**config.mk**
```make
export PLATFORM = asap7
export DESIGN_NAME = cm3_log_mc
export DESIGN_NICKNAME = d
export VERILOG_FILES = /design/src/rtl/cm3_log_pkg.sv /design/src/rtl/cm3_log_fifo.sv /design/src/rtl/cm3_log_mc.sv
export SDC_FILE = /design/constraint.sdc
export NUM_CORES = 1
export LEC_CHECK = 0
export BUFFER_PORTS_ARGS = -buffer_cell BUFx3_ASAP7_75t_R
export CAP_MARGIN = 25
export CORE_ASPECT_RATIO = 1.1
export CORE_MARGIN = 1
export CORE_UTILIZATION = 50
export CORNER = TC
export DETAILED_ROUTE_END_ITERATION = 12
export GPL_ROUTABILITY_DRIVEN = 0
export PLACE_DENSITY = 0.71
export RECOVER_POWER = 100
export SYNTH_ARGS = -nofsm -noshare
export SYNTH_HDL_FRONTEND = slang
export SYNTH_HIERARCHICAL = 1
export SYNTH_MINIMUM_KEEP_SIZE = 0
export SYNTH_SLANG_ARGS = --single-unit
```
**constraint.sdc**
```tcl
# times in ps, capacitances in fF
create_clock -name hclk -period 808 [get_ports hclk]
set_input_delay 202 -clock hclk [delete_from_list [all_inputs] [get_ports hclk]]
set_output_delay 202 -clock hclk [all_outputs]
set_load 2 [all_outputs]
```
**src/rtl/cm3_log_pkg.sv**
```systemverilog
// Shared definitions for the log accelerator AHB-Lite front end:
// register offsets, STATUS/CTRL bit positions and data-phase states.
package cm3_log_pkg;

  localparam logic [1:0] ADDR_DATA_IN  = 2'd0;
  localparam logic [1:0] ADDR_DATA_OUT = 2'd1;
  localparam logic [1:0] ADDR_STATUS   = 2'd2;
  localparam logic [1:0] ADDR_CTRL     = 2'd3;

  localparam int ST_IN_CNT    = 0;
  localparam int ST_OUT_CNT   = 8;
  localparam int ST_IN_FULL   = 16;
  localparam int ST_OUT_EMPTY = 17;
  localparam int ST_OVF       = 18;
  localparam int ST_UNF       = 19;
  localparam int ST_BUSY      = 20;

  localparam int CTRL_BLOCK = 0;
  localparam int CTRL_FLUSH = 1;
  localparam int CTRL_CLR   = 2;

  typedef enum logic [2:0] {
    S_IDLE,
    S_WR,
    S_RD,
    S_STALL_WR,
    S_STALL_RD
  } state_e;

endpackage

```
**src/rtl/cm3_log_fifo.sv**
```systemverilog
// Synchronous FIFO with flush; head is visible combinationally.
// Push on a full FIFO is accepted only together with a pop.
module cm3_log_fifo #(
  parameter int DW    = 32,
  parameter int DEPTH = 4,
  parameter int AW    = $clog2(DEPTH) + 1
) (
  input  logic          clk_i,
  input  logic          rst_ni,
  input  logic          push_i,
  input  logic [DW-1:0] data_i,
  input  logic          pop_i,
  input  logic          flush_i,
  output logic [DW-1:0] data_o,
  output logic [AW-1:0] count_o,
  output logic          full_o,
  output logic          empty_o
);

  localparam int PW = (DEPTH > 1) ? $clog2(DEPTH) : 1;

  logic [DW-1:0] mem_q [DEPTH];
  logic [PW-1:0] wr_q;
  logic [PW-1:0] rd_q;
  logic [AW-1:0] cnt_q;
  logic          do_push;
  logic          do_pop;

  assign full_o  = (cnt_q == AW'(DEPTH));
  assign empty_o = (cnt_q == '0);
  assign count_o = cnt_q;
  assign data_o  = mem_q[rd_q];
  assign do_pop  = pop_i & ~empty_o;
  assign do_push = push_i & (~full_o | do_pop);

  always_ff @(posedge clk_i) begin
    if (do_push) begin
      mem_q[wr_q] <= data_i;
    end
  end

  always_ff @(posedge clk_i or negedge rst_ni) begin
    if (!rst_ni) begin
      wr_q  <= '0;
      rd_q  <= '0;
      cnt_q <= '0;
    end else if (flush_i) begin
      wr_q  <= '0;
      rd_q  <= '0;
      cnt_q <= '0;
    end else begin
      if (do_push) wr_q <= wr_q + PW'(1);
      if (do_pop)  rd_q <= rd_q + PW'(1);
      cnt_q <= cnt_q + AW'(do_push) - AW'(do_pop);
    end
  end

endmodule

```
**src/rtl/cm3_log_mc.sv**
```systemverilog
// AHB-Lite slave front end for the log core: operand/result FIFOs,
// credit-based issue and per-access stall-or-flag error handling.
module cm3_log_mc
  import cm3_log_pkg::*;
#(
  parameter int DW    = 32,
  parameter int DEPTH = 4,
  parameter int AW    = $clog2(DEPTH) + 1
) (
  input  logic          hclk,
  input  logic          rst_n,
  input  logic          hready_i,
  input  logic          hsel,
  input  logic          hwrite,
  input  logic [1:0]    htrans,
  input  logic [15:0]   haddr,
  input  logic [31:0]   hwdata,
  output logic          hresp,
  output logic          hready_o,
  output logic [31:0]   hrdata,
  output logic [DW-1:0] data_a,
  output logic          data_a_valid,
  input  logic          data_a_ready,
  input  logic [DW-1:0] data_log,
  input  logic          data_log_valid
);

  state_e        state_q, state_d;
  logic [1:0]    addr_q;
  logic          block_q, block_d;
  logic          ovf_q, ovf_d;
  logic          unf_q, unf_d;
  logic [AW-1:0] infl_q, infl_d;
  logic [AW-1:0] disc_q, disc_d;

  logic          in_push, in_pop, in_full, in_empty;
  logic          out_push, out_pop, out_full, out_empty;
  logic [DW-1:0] in_head, out_head;
  logic [AW-1:0] in_cnt, out_cnt;

  logic [AW:0]   used;
  logic          accept, issue, ret, drop;
  logic          done, bypass, flush, clr;
  logic          ovf_set, unf_set;
  logic [31:0]   status;
  logic [31:0]   rdata;
  logic          unused_ok;

  assign unused_ok = ^{haddr[15:4], haddr[1:0], htrans[0],
                       hwdata, out_full};

  assign accept       = hready_i & hsel & htrans[1];
  assign used         = {1'b0, infl_q} + {1'b0, out_cnt};
  assign issue        = ~in_empty & (used < (AW+1)'(DEPTH));
  assign in_pop       = issue & data_a_ready;
  assign data_a_valid = issue;
  assign data_a       = issue ? in_head : '0;
  assign ret          = data_log_valid;
  // results launched before a flush are dropped, not stored
  assign drop         = ret & (disc_q != '0);
  assign out_push     = ret & ~drop & ~bypass;
  assign hresp        = 1'b0;
  assign hrdata       = rdata;

  cm3_log_fifo #(.DW(DW), .DEPTH(DEPTH), .AW(AW)) u_in_fifo (
    .clk_i   (hclk),
    .rst_ni  (rst_n),
    .push_i  (in_push),
    .data_i  (hwdata[DW-1:0]),
    .pop_i   (in_pop),
    .flush_i (flush),
    .data_o  (in_head),
    .count_o (in_cnt),
    .full_o  (in_full),
    .empty_o (in_empty)
  );

  cm3_log_fifo #(.DW(DW), .DEPTH(DEPTH), .AW(AW)) u_out_fifo (
    .clk_i   (hclk),
    .rst_ni  (rst_n),
    .push_i  (out_push),
    .data_i  (data_log),
    .pop_i   (out_pop),
    .flush_i (flush),
    .data_o  (out_head),
    .count_o (out_cnt),
    .full_o  (out_full),
    .empty_o (out_empty)
  );

  always_comb begin
    status               = '0;
    status[ST_IN_CNT+:5]  = 5'(in_cnt);
    status[ST_OUT_CNT+:5] = 5'(out_cnt);
    status[ST_IN_FULL]   = in_full;
    status[ST_OUT_EMPTY] = out_empty;
    status[ST_OVF]       = ovf_q;
    status[ST_UNF]       = unf_q;
    status[ST_BUSY]      = (infl_q != '0);
  end

  always_comb begin
    state_d  = state_q;
    hready_o = 1'b1;
    rdata    = '0;
    done     = 1'b1;
    in_push  = 1'b0;
    out_pop  = 1'b0;
    bypass   = 1'b0;
    ovf_set  = 1'b0;
    unf_set  = 1'b0;
    flush    = 1'b0;
    clr      = 1'b0;
    block_d  = block_q;
    unique case (state_q)
      S_WR, S_STALL_WR: begin
        unique case (1'b1)
          addr_q == ADDR_DATA_IN: begin
            if (!in_full || in_pop) in_push = 1'b1;
            else if (block_q)       done    = 1'b0;
            else                    ovf_set = 1'b1;
          end
          addr_q == ADDR_CTRL: begin
            block_d = hwdata[CTRL_BLOCK];
            flush   = hwdata[CTRL_FLUSH];
            clr     = hwdata[CTRL_CLR];
          end
          default: ;
        endcase
      end
      S_RD, S_STALL_RD: begin
        unique case (1'b1)
          addr_q == ADDR_DATA_OUT: begin
            if (!out_empty) begin
              rdata   = 32'(out_head);
              out_pop = 1'b1;
            end else if (!block_q) begin
              unf_set = 1'b1;
            end else if (ret && !drop) begin
              rdata  = 32'(data_log);
              bypass = 1'b1;
            end else begin
              done = 1'b0;
            end
          end
          addr_q == ADDR_STATUS: rdata = status;
          addr_q == ADDR_CTRL:   rdata = 32'(block_q);
          default: ;
        endcase
      end
      default: ;
    endcase
    if (!done) begin
      hready_o = 1'b0;
      state_d  = (state_q == S_WR || state_q == S_STALL_WR) ?
                 S_STALL_WR : S_STALL_RD;
    end else if (accept) begin
      state_d = hwrite ? S_WR : S_RD;
    end else begin
      state_d = S_IDLE;
    end
  end

  always_comb begin
    infl_d = infl_q + AW'(in_pop) - AW'(ret && (infl_q != '0));
    disc_d = disc_q;
    if (flush)     disc_d = infl_d;
    else if (drop) disc_d = disc_q - AW'(1);
    ovf_d = (flush | clr) ? 1'b0 : (ovf_q | ovf_set);
    unf_d = (flush | clr) ? 1'b0 : (unf_q | unf_set);
  end

  always_ff @(posedge hclk or negedge rst_n) begin
    if (!rst_n) begin
      state_q <= S_IDLE;
      addr_q  <= '0;
      block_q <= 1'b1;
      ovf_q   <= 1'b0;
      unf_q   <= 1'b0;
      infl_q  <= '0;
      disc_q  <= '0;
    end else begin
      state_q <= state_d;
      if (accept && hready_o) addr_q <= haddr[3:2];
      block_q <= block_d;
      ovf_q   <= ovf_d;
      unf_q   <= unf_d;
      infl_q  <= infl_d;
      disc_q  <= disc_d;
    end
  end

endmodule

```
==> results of run 1 <==
## how the worst max path moves through the flow
stage                                              start                                end  slack, ps  cells past startpoint
after global placement                    data_log_valid  u_out_fifo/mem_q[1][22]$_DFFE_PP_        126                      8
after CTS                 u_out_fifo/rd_q[0]$_DFFE_PN0P_                         hrdata[19]        125                      7
after global routing                state_q[2]$_DFF_PN0_                         hrdata[16]         63                      6
after detailed placement                  data_log_valid  u_out_fifo/mem_q[1][22]$_DFFE_PP_        125                      8
after floorplan                           data_log_valid                         hrdata[20]        264                      4
final                               state_q[2]$_DFF_PN0_                          hrdata[0]         83                      6
## worst max-delay path: cells and delay by family, from the launching register on
family	cells	cell delay, ps
flip-flops	1	78
AND/OR/NAND/NOR	2	195
buffers and inverters	1	24
AO/OA/AOI/OAI	2	89
XOR/XNOR	1	34
## power by group
part,switching (W),internal (W),leakage [nW]
Combinational,0.000532,0.000593,114
Sequential,0.000134,0.000778,62.7
Clock,0.000152,0.000204,11.9
Total,0.000818,0.00158,188
## state kept, by name (all words and copies together), names as in the netlist
register	flops
addr_q	2
infl_q	3
u_in_fifo/count_o	3
block_q	1
u_in_fifo/mem_q	128
disc_q	3
u_out_fifo/rd_q	2
ovf_q	1
u_out_fifo/mem_q	128
u_in_fifo/rd_q	2
state_q	3
unf_q	1
u_out_fifo/wr_q	2
u_in_fifo/wr_q	2
u_out_fifo/count_o	3
## area by class of cell
| type | count | area, µm² | share of cell area |
|---|---|---|---|
| Multi-Input combinational cell | 1052 | 102.4 | 0.4589 |
| Sequential cell | 284 | 85.26 | 0.3821 |
| Timing Repair Buffer | 155 | 12.99 | 0.05822 |
| Clock buffer | 62 | 8.996 | 0.04032 |
| Inverter | 171 | 7.523 | 0.03372 |
| Tap cell | 156 | 4.549 | 0.02039 |
| Tie cell | 29 | 1.268 | 0.005685 |
| Clock inverter | 2 | 0.1458 | 0.0006535 |
## through the flow
| step | hold slack (ps) | setup WS [ps] | instances | util |
|---|---|---|---|---|
| floorplan | 52.43 | 263.8 | 1663 | - |
| global placement | 53.61 | 125.5 | 1847 | 0.5276 |
| detailed placement | 54.61 | 124.5 | 1847 | 0.5276 |
| CTS | 54.72 | 124.7 | 1911 | 0.5500 |
| global route | 58.09 | 63.47 | 1911 | 0.5465 |
| finish | 54.74 | 83.36 | 1911 | 0.5465 |
## metal layers
layer	wire (µm)	share of wire	track usage
M2	1705	0.39	0.2339
M3	2113	0.49	0.2091
M4	373	0.086	0.02630
M5	138	0.032	0.02736
M6	0	0	0
M7	0	0	0
==> results.txt, run 1 <==
The flow ran to the end, and the final reports show no timing, DRC or antenna violations. The DRC violation total after the first TritonRoute iteration is 337. The buffer levels on the longest clock path came out at 3. The total area inside the core boundary comes to 408.3 µm². The buffer type at the clock tree root is BUFx4. In the routed design, unresolved DRC markers number 0. The count of antenna diodes in the layout is 0.

Leaving out fill and tap cells, the most frequent cell in the layout is DFFHQNx1. In the layout the commonest cells are DFFHQNx1, AO21x1, INVx1. For this design the static power due to leakage is 188.2 nW.

Setup violations remaining at the end of the flow were counted as 0. The origin of the worst min-delay path is u_out_fifo/mem_q[1][6]$_DFFE_PP_. Across the routed clock network, the largest skew measured is about 8.4 ps. The final-report max-slew violation count is 0.

The total global-route track usage came out at 0.1019. For this run, the slowest stage of the critical path takes 147 ps. Using the TritonRoute via totals, the vias-per-cell ratio works out to 7.523. For this design the top-level I/O count stands at 156. The number of fill cells is 2180. The endpoint identified for the worst register-to-register timing path is u_out_fifo/mem_q[1][9]$_DFFE_PP_. Dividing the detail-routed wire length by the instance count gives 2.265 µm. The critical path is of the flip-flop to output pin type. The post-detailed-routing wire length is 4.329 mm. The required time of the critical path is roughly 610 ps.

The first-pass iteration count of the detailed router is 4. Yosys printed 34 warnings. The post-cts gate resize count came out at 0.

The overall via count from detail_route came out at 14380. Global routing finished with a remaining overflow of 0. The worst IR drop on VDD is approximately 2.7 mV. The HPWL after detailed placement is 2.551 mm. The TritonCTS sink count came out at 284.

The path class of the lowest-slack min-delay path is flip-flop to flip-flop. The starting density of the core is 0.5092. For this design, the slowest cell found on the critical path is AND4x1. The synthesized area per cell came out at 0.1269 µm². The startpoint type of the worst setup path is a flip-flop.

STA classifies the critical path endpoint as an output pin. The floorplan step set the die height to around 23 µm. The post-CTS setup buffer count came out at 0.

The standard-cell row count came out at 78. The register-to-register setup slack is 94 ps. Buffers inserted during clock tree synthesis total 36. The remaining antenna violation count came out at 0. The area added between synthesis and finish is 7.329%. The final hold violation count is 0. The total power is 0.002393 W.

For hold timing, the worst endpoint is u_out_fifo/mem_q[1][6]$_DFFE_PP_. The port buffer count came out at 139. Of the cells placed in the final design, the portion with a size suffix greater than 1 is 0.3236. The power density relative to cell area came out at 10730 mW/mm².

The signal on the critical path passes through XOR2x1, AND2x2, AND4x1, AO32x1, AO21x1, BUFx2. The final design area excluding fillers came out at 223.1 µm². The die area is 501.4 µm². The hold buffer count at cts is 0. The gate count after technology mapping is about 1600. The source-to-sink clock delay at the later pin of the worst-skew pair is 100 ps. The worst-case reg-to-reg path depth came out at 8. At the worst endpoint, the arrival time is 523 ps. The fraction of the cycle the final worst path needs came out at 0.8968.

The worst register-to-register path begins at u_out_fifo/count_o[1]$_DFF_PN0_. The post-route minimum period is 724.6 ps. The first-pass GRT wire length is 6.725 mm.

The final net count is 1821. The normalized max-slew margin is 0.04225. The horizontal extent of the die came out at 21.44 µm.

After routing, the total negative slack on setup checks comes to 0 ps. Of all nets on the critical path, the largest fanout is 35. TritonCTS built the clock tree. The placed instance area came out at 215.4 µm². The number of cells on the worst hold path came out at 1.

The tool flagged a number of max-cap violations equal to 0. The maximum clock rate came out at approximately 1400 MHz. The cell area after synthesis came out at 207.9 µm². The slew of the pin with the lowest slew margin is 306.5 ps. The number of H-tree branching levels is 2. Clock-pin slew was measured on the worst setup and hold paths at 16 ps. The largest net degree at the start of global routing came out at 111. Setup repair after global routing left no endpoint under its margin.

The via count of the first global-routing pass was 13250.
Note: power is estimated with default switching activity, not from simulation.
==> run 2: changes to the inputs <==
--- a/config.mk
+++ b/config.mk
@@ -14,7 +14,7 @@
 export DETAILED_ROUTE_END_ITERATION = 12
 export GPL_ROUTABILITY_DRIVEN = 0
 export PLACE_DENSITY = 0.71
-export RECOVER_POWER = 100
+export RECOVER_POWER = 50
 export SYNTH_ARGS = -nofsm -noshare
 export SYNTH_HDL_FRONTEND = slang
 export SYNTH_HIERARCHICAL = 1
==> run 2 against run 1 <==
Effect of this change: sequential power hardly changed; largest power group unchanged; worst hold slack improved by 0.13 ps; fmax rose by 0.28%; critical path type unchanged; core utilization is 0.30 points higher; combinational power barely moved; first-iteration DRC count rose by 2.4%; worst setup slack improved by 2.1 ps; non-clock buffer count stayed put; wire length hardly changed.
==> results.txt, run 2 (synthesized netlist as in run 1, its figures left out) <==
The run finished with clean final reports. The post-detailed-routing wire length came out at 4.325 mm. The signal on the critical path passes through XOR2x1, AND2x2, AND4x1, AO32x1, AO21x1, BUFx3. The setup TNS after final layout came out at 0 ps. The largest incremental delay on the critical path came out at 146 ps.

The tree is rooted in a BUFx4. The horizontal extent of the die came out at 21.44 µm. Hold timing on the final database bottoms out at a slack of 54.87 ps. The final hold violation count is 0. The worst hold path begins at u_out_fifo/mem_q[1][6]$_DFFE_PP_. The signal arrival time at the worst endpoint is about 520 ps. The post-route minimum period came out at 722.6 ps.

The slew of the pin with the lowest slew margin is about 300 ps. The repair_antennas step left the layout with diodes totalling 0. The sequential cells in the finished layout cover a total of 85.26 µm². The height of the die came out at approximately 23 µm. The post-cts gate resize count came out at 0.

The normalized max-slew margin came out at 0.04369. For hold timing, the worst endpoint is u_out_fifo/mem_q[1][6]$_DFFE_PP_. The critical path in this run is classified as flip-flop to output pin.

The worst hold path belongs to the class flip-flop to flip-flop. The largest registers in the layout are u_in_fifo/mem_q: 128 flops, u_out_fifo/mem_q: 128 flops. VDD sags by at most 2.700 mV.

The register clock-pin slew on the reported worst setup and hold paths came out at 16 ps. Entering global routing, the biggest net connects 111 pins. The net switching power of the design came out at about 0.0008 W.

Leaving out fill and tap cells, the most frequent cell in the layout is DFFHQNx1. The sequential cell fraction of total power came out at 0.379. The endpoint identified for the worst register-to-register timing path is u_out_fifo/mem_q[1][26]$_DFFE_PP_.

In the layout the commonest cells are DFFHQNx1, AO21x1, INVx1. Dividing the detail-routed wire length by the instance count gives 2.263 µm. The number of buffers created by CTS came out at 36. The required time of the critical path came out at 606 ps. The maximum clock rate is 1384 MHz. STA classifies the critical path endpoint as an output pin. The die area is 501.4 µm². The worst-case reg-to-reg path depth came out at 8.

STA classifies the critical path startpoint as a flip-flop. The number of buffers and inverters on the critical path is 1. Setup repair after global routing left no endpoint under its margin. The number of cells on the worst hold path is 1. The final net count came out at 1821.

Buffers inserted to repair hold after CTS numbered 0. The first-pass GRT wire length is 6.725 mm. The number of fill cells came out at 2159. The standard-cell row count is 78. The source-to-sink clock delay at the later pin of the worst-skew pair came out at 99 ps. After clock tree synthesis, the setup repair step added 0 buffers. Of the available clock period, the critical path in the final layout requires 0.8943. The DRC violation total after the first TritonRoute iteration is approximately 350. The TritonCTS sink count is 284. The peak fanout along the critical path came out at 35. The share of power burned in the clock network is 0.148. The post-route DRC violation count came out at 0. The number of I/O pins came out at 156. Detailed routing inserted a total of 14370 vias. The startpoint identified for the worst register-to-register timing path is u_out_fifo/count_o[1]$_DFF_PN0_.

The HPWL after detailed placement is 2.551 mm. The setup check on the worst reg-to-reg path leaves a slack of roughly 150 ps. For this design the ratio of total power to cell area is roughly 11000 mW/mm². The number of maximum-capacitance constraint violations came out at 0. The setup skew after layout is 8.044 ps. Cell internal power was estimated by the tool at 0.001588 W. The area occupied by multi-input gates came out at between 100 and 150 µm². The starting density of the core came out at 0.5092.

The remaining antenna violation count came out at 0. Across every metal layer, demand over resource in global routing totals 0.1019. The port buffer count came out at 139. The number of H-tree branching levels came out at 2.

The buffer levels on the longest clock path came out at 3. The final-report setup violation count is 0. The number of vias per cell is ~7.5. The share of total power dissipated in combinational logic is 0.473.

The proportion of total power due to net switching came out at 0.3405. The kind of cell with the highest combined delay along the critical path is simple AND/OR/NAND/NOR gates. The via count of the first global-routing pass came out at around 13000.

The analysis attributes to cell leakage a power of 192.8 nW. For this run the aggregate overflow at the end of global routing stands at 0. Relative to the synthesized area, the layout overhead comes to 7.925%. The proportion of layout cells with a drive suffix above 1 is 0.3248. The first-pass iteration count of the detailed router came out at 4. The final-report max-slew violation count came out at 0.

On the critical path, the stage with the largest delay is an instance of AND4x1. The total area inside the core boundary comes to between 400 and 500 µm². TritonCTS built the clock tree.
-- run 2: worst max path at each step --
| stage | from | end | slack, ps | depth (start not counted) |
|---|---|---|---|---|
| floorplan | data_log_valid | hrdata[20] | 264 | 4 |
| finish | state_q[2]$_DFF_PN0_ | hrdata[0] | 85 | 6 |
| CTS | u_out_fifo/rd_q[0]$_DFFE_PN0P_ | hrdata[19] | 125 | 7 |
| detailed placement | data_log_valid | u_out_fifo/mem_q[1][22]$_DFFE_PP_ | 125 | 8 |
| global route | state_q[2]$_DFF_PN0_ | hrdata[16] | 65 | 6 |
| global placement | data_log_valid | u_out_fifo/mem_q[1][22]$_DFFE_PP_ | 126 | 8 |
-- run 2: routing by layer --
| layer | track usage | vias up | wire, µm |
|---|---|---|---|
| M7 | 0 | - | 0 |
| M6 | 0 | 0 | 0 |
| M5 | 0.02736 | 0 | 138 |
| M4 | 0.02630 | 110 | 370 |
| M3 | 0.2091 | 726 | 2117 |
| M2 | 0.2339 | 7871 | 1698 |
| M1 | - | 5664 | - |
-- run 2: power groups by stage --
stage | clock network, W | logic, W | registers (W)
5_1_grt | 0.000374 | 0.00119 | 0.000923
2_1_floorplan | 0 | 0.00104 | 0.000898
3_3_place_gp | 0 | 0.00112 | 0.000925
6_report | 0.000356 | 0.00114 | 0.000912
3_5_place_dp | 0 | 0.00113 | 0.000927
4_1_cts | 0.000360 | 0.00114 | 0.000913
-- run 2: per-stage QoR --
stage	util	cell area (µm²)	worst slack (ps)	cells	total power (W)
2_1_floorplan	-	209.0	263.8	1663	0.001934
3_3_place_gp	0.5276	215.4	125.5	1847	0.002047
3_5_place_dp	0.5276	215.4	124.5	1847	0.002057
4_1_cts	0.5500	224.6	124.7	1911	0.002409
5_1_grt	0.5495	224.4	65.00	1911	0.002490
6_report	0.5495	224.4	85.42	1911	0.002408
-- run 2: cell type report --
class / count / share of cell area
Clock buffer: 62 / 0.04010
Tie cell: 29 / 0.005654
Timing Repair Buffer: 155 / 0.06284
Tap cell: 156 / 0.02028
Sequential cell: 284 / 0.3800
Clock inverter: 2 / 0.0006499
Multi-Input combinational cell: 1052 / 0.4569
Inverter: 171 / 0.03353
==> run 3: changes to the inputs <==
--- a/config.mk
+++ b/config.mk
@@ -11,6 +11,7 @@
 export CORE_MARGIN = 1
 export CORE_UTILIZATION = 50
 export CORNER = TC
+export CTS_BUF_LIST = BUFx16f_ASAP7_75t_R
 export DETAILED_ROUTE_END_ITERATION = 12
 export GPL_ROUTABILITY_DRIVEN = 0
 export PLACE_DENSITY = 0.71
==> run 3 against run 2 <==
Effect of this change: worst setup slack improved by 12 ps; core utilization is 0.58 points lower; die area did not move; count of clock-buffer cells in the layout is 44 lower; flip-flop and latch count unchanged; highest routed layer unchanged; final cell count shrank 1.9%; largest power group unchanged; design area decreased by 1.1%; largest cell class unchanged; combinational power barely moved.
==> results.txt, run 3 (synthesized netlist as in run 1, its figures left out) <==
The flow ran to the end, and the final reports show no timing, DRC or antenna violations. Adding up every negative setup slack in the final design gives 0 ps. The HPWL after detailed placement came out at 2.551 mm. The category of the most critical setup path is primary input to output pin. The remaining antenna violation count came out at 0. The endpoint class of the critical path is an output pin. The final hold violation count is 0. The aggregate global routing overflow is 0. Of the cells placed in the final design, the portion with a size suffix greater than 1 is 0.3095. The register clock-pin slew on the reported worst setup and hold paths is 16 ps. STA classifies the critical path startpoint as a primary input. After floorplanning, the core was sized to cover a little over 400 µm². The peak fanout along the critical path is 32. Counting cells, the worst reg-to-reg path comes to 8. The final-report max-slew violation count is 0. In the global route stage, overall resource usage came out at 0.09989. The post-detailed-routing wire length came out at 4.272 mm. Setup slack closes at 97.86 ps. The height of the die is 23.39 µm. The die covers 501.4 µm². The hold buffer count at cts is 0.

The worst IR drop on VDD is 2.669 mV. TritonCTS built the clock tree. The DRC violation total after the first TritonRoute iteration came out at 369.

In this run the cell area measured after placement is 215.4 µm². The largest registers in the layout are u_in_fifo/mem_q: 128 flops, u_out_fifo/mem_q: 128 flops. The overall via count from detail_route is 14250. The kind of cell with the highest combined delay along the critical path is simple AND/OR/NAND/NOR gates. Relative to the synthesized area, the layout overhead comes to 6.782%. The path class of the tightest hold or removal check is flip-flop to flip-flop. Leaving out fill and tap cells, the most frequent cells in the layout are DFFHQNx1, AO21x1, INVx1.

The setup skew after layout came out at 6.290 ps. Setup repair after global routing left no endpoint under its margin. In this run the static leakage power is 191.1 nW.

By instance count, the cell type seen most on the critical path is AND4x1. The largest net degree at the start of global routing is 111. The horizontal extent of the die came out at around 21 µm. The number of H-tree branching levels is 1. The normalized max-slew margin came out at 0.04768. The port buffer count is 139. The post-CTS setup buffer count is 0. The final-report setup violation count came out at 0. The setup check on the worst reg-to-reg path leaves a slack of 150 ps. The slew of the pin with the lowest slew margin is between 300 and 400 ps. In the routed design, unresolved DRC markers number 0.

In this run the worst setup path begins at data_log_valid. Data on the critical path is required at its endpoint by 606 ps. The TritonCTS sink count came out at about 280.

The buffer type at the clock tree root is BUFx16f. The post-placement worst setup slack is between 100 and 150 ps. The library cell used most frequently in the layout, excluding fill and tap cells, is DFFHQNx1. The via count of the first global-routing pass is 13000. The repair_antennas step left the layout with diodes totalling 0.

The launch instance of the worst register-to-register path is u_out_fifo/count_o[1]$_DFF_PN0_. The post-route minimum period is 710.1 ps. The starting density of the core came out at 0.5092.

Pin placement for this block handled 156 I/O pins. The source-to-sink clock delay at the later pin of the worst-skew pair came out at 71 ps. The first-pass GRT wire length came out at 6.657 mm. The number of buffers created by CTS is 17. The final design area excluding fillers is 222.0 µm². In this run the power density over the cells is about 11000 mW/mm². The signal on the critical path passes through BUFx2, AND4x1, AND4x1, AO32x1, BUFx3. The final layout contains 1802 nets. The fraction of the cycle the final worst path needs came out at 0.8789.

The largest individual stage delay along the critical path comes from the cell AND4x1. In this run the core area contains 78 standard-cell rows. The average wire per cell in the routed design came out at 2.278 µm. The number of fill cells is 2143. Dividing the detail-routed via count by the number of cells gives 7.597.

Counting buffers and inverters, the worst setup path is 5 cells deep. The buffer levels on the longest clock path came out at 3. The post-cts gate resize count came out at 0. The first-pass iteration count of the detailed router is 4. The number of buffer and inverter instances along the worst setup path is 2. The maximum clock rate is roughly 1400 MHz. In this run the critical register-to-register path is captured at u_out_fifo/mem_q[1][22]$_DFFE_PP_. In this run the worst setup path terminates at hrdata[2]. The signal arrival time at the worst endpoint is 508 ps. In this design, the stage delay of the slowest critical-path cell is 143 ps. Max-cap violations in this run came to 0.
## run 3: cell types whose count changed in the layout (fill, tap and decap cells not counted), moves of 2 or more
cell and delta:
BUFx4f -9, BUFx16f +18, INVx1 +2, INVx2 +2
BUFx2 -9, BUFx4 -5, BUFx8 -36, BUFx10 -2
## run 3: worst min path at each step
stage	startpoint	end	slack, ps	cells past startpoint
final	u_out_fifo/mem_q[1][6]$_DFFE_PP_	u_out_fifo/mem_q[1][6]$_DFFE_PP_	55	1
after global routing	u_out_fifo/mem_q[1][6]$_DFFE_PP_	u_out_fifo/mem_q[1][6]$_DFFE_PP_	58	1
after CTS	u_out_fifo/mem_q[1][6]$_DFFE_PP_	u_out_fifo/mem_q[1][6]$_DFFE_PP_	55	1
after detailed placement	u_out_fifo/mem_q[1][6]$_DFFE_PP_	u_out_fifo/mem_q[1][6]$_DFFE_PP_	55	1
after global placement	u_out_fifo/mem_q[1][6]$_DFFE_PP_	u_out_fifo/mem_q[1][6]$_DFFE_PP_	54	1
after floorplan	u_out_fifo/mem_q[1][6]$_DFFE_PP_	u_out_fifo/mem_q[1][6]$_DFFE_PP_	52	1
## run 3: power breakdown
part	internal (W)	switching (W)	total, W
combinational	0.000605	0.000533	0.00114
clock	0.000160	0.000153	0.000313
sequential	0.000777	0.000134	0.000911
## run 3: worst reg2reg max path: stages (launching register included)
cell and delay, ps:
DFFASRHQNx1 87, AND3x1 56, AND3x1 39, AND4x1 140, INVx1 28, AND2x2 36, OA211x2 92, NAND2x2 106
AO21x2 60
## run 3: layout make-up
class | instances | area [µm²] | area share
Multi-Input combinational cell | 1052 | 102.5 | 0.4618
Sequential cell | 284 | 85.26 | 0.3841
Timing Repair Buffer | 155 | 14.08 | 0.06345
Inverter | 171 | 7.523 | 0.03389
Clock buffer | 18 | 5.774 | 0.02601
Tap cell | 156 | 4.549 | 0.02049
Tie cell | 29 | 1.268 | 0.005714
Clock inverter | 10 | 1.006 | 0.004532
## run 3: per-stage QoR
stage | cells | total power [W] | utilization | hold slack, ps
2_1_floorplan | 1663 | 0.001934 | - | 52.43
3_5_place_dp | 1847 | 0.002057 | 0.5276 | 54.61
6_report | 1875 | 0.002362 | 0.5437 | 54.57
3_3_place_gp | 1847 | 0.002047 | 0.5276 | 53.61
5_1_grt | 1875 | 0.002442 | 0.5437 | 57.88
4_1_cts | 1875 | 0.002365 | 0.5442 | 54.61
## run 3: layer usage
metal,GRT usage,vias up,wire (µm)
M5,0.02070,0,115
M7,0,-,0
M6,0,0,0
M4,0.02069,95,341
M1,-,5609,-
M2,0.2340,7842,1693
M3,0.2095,699,2122
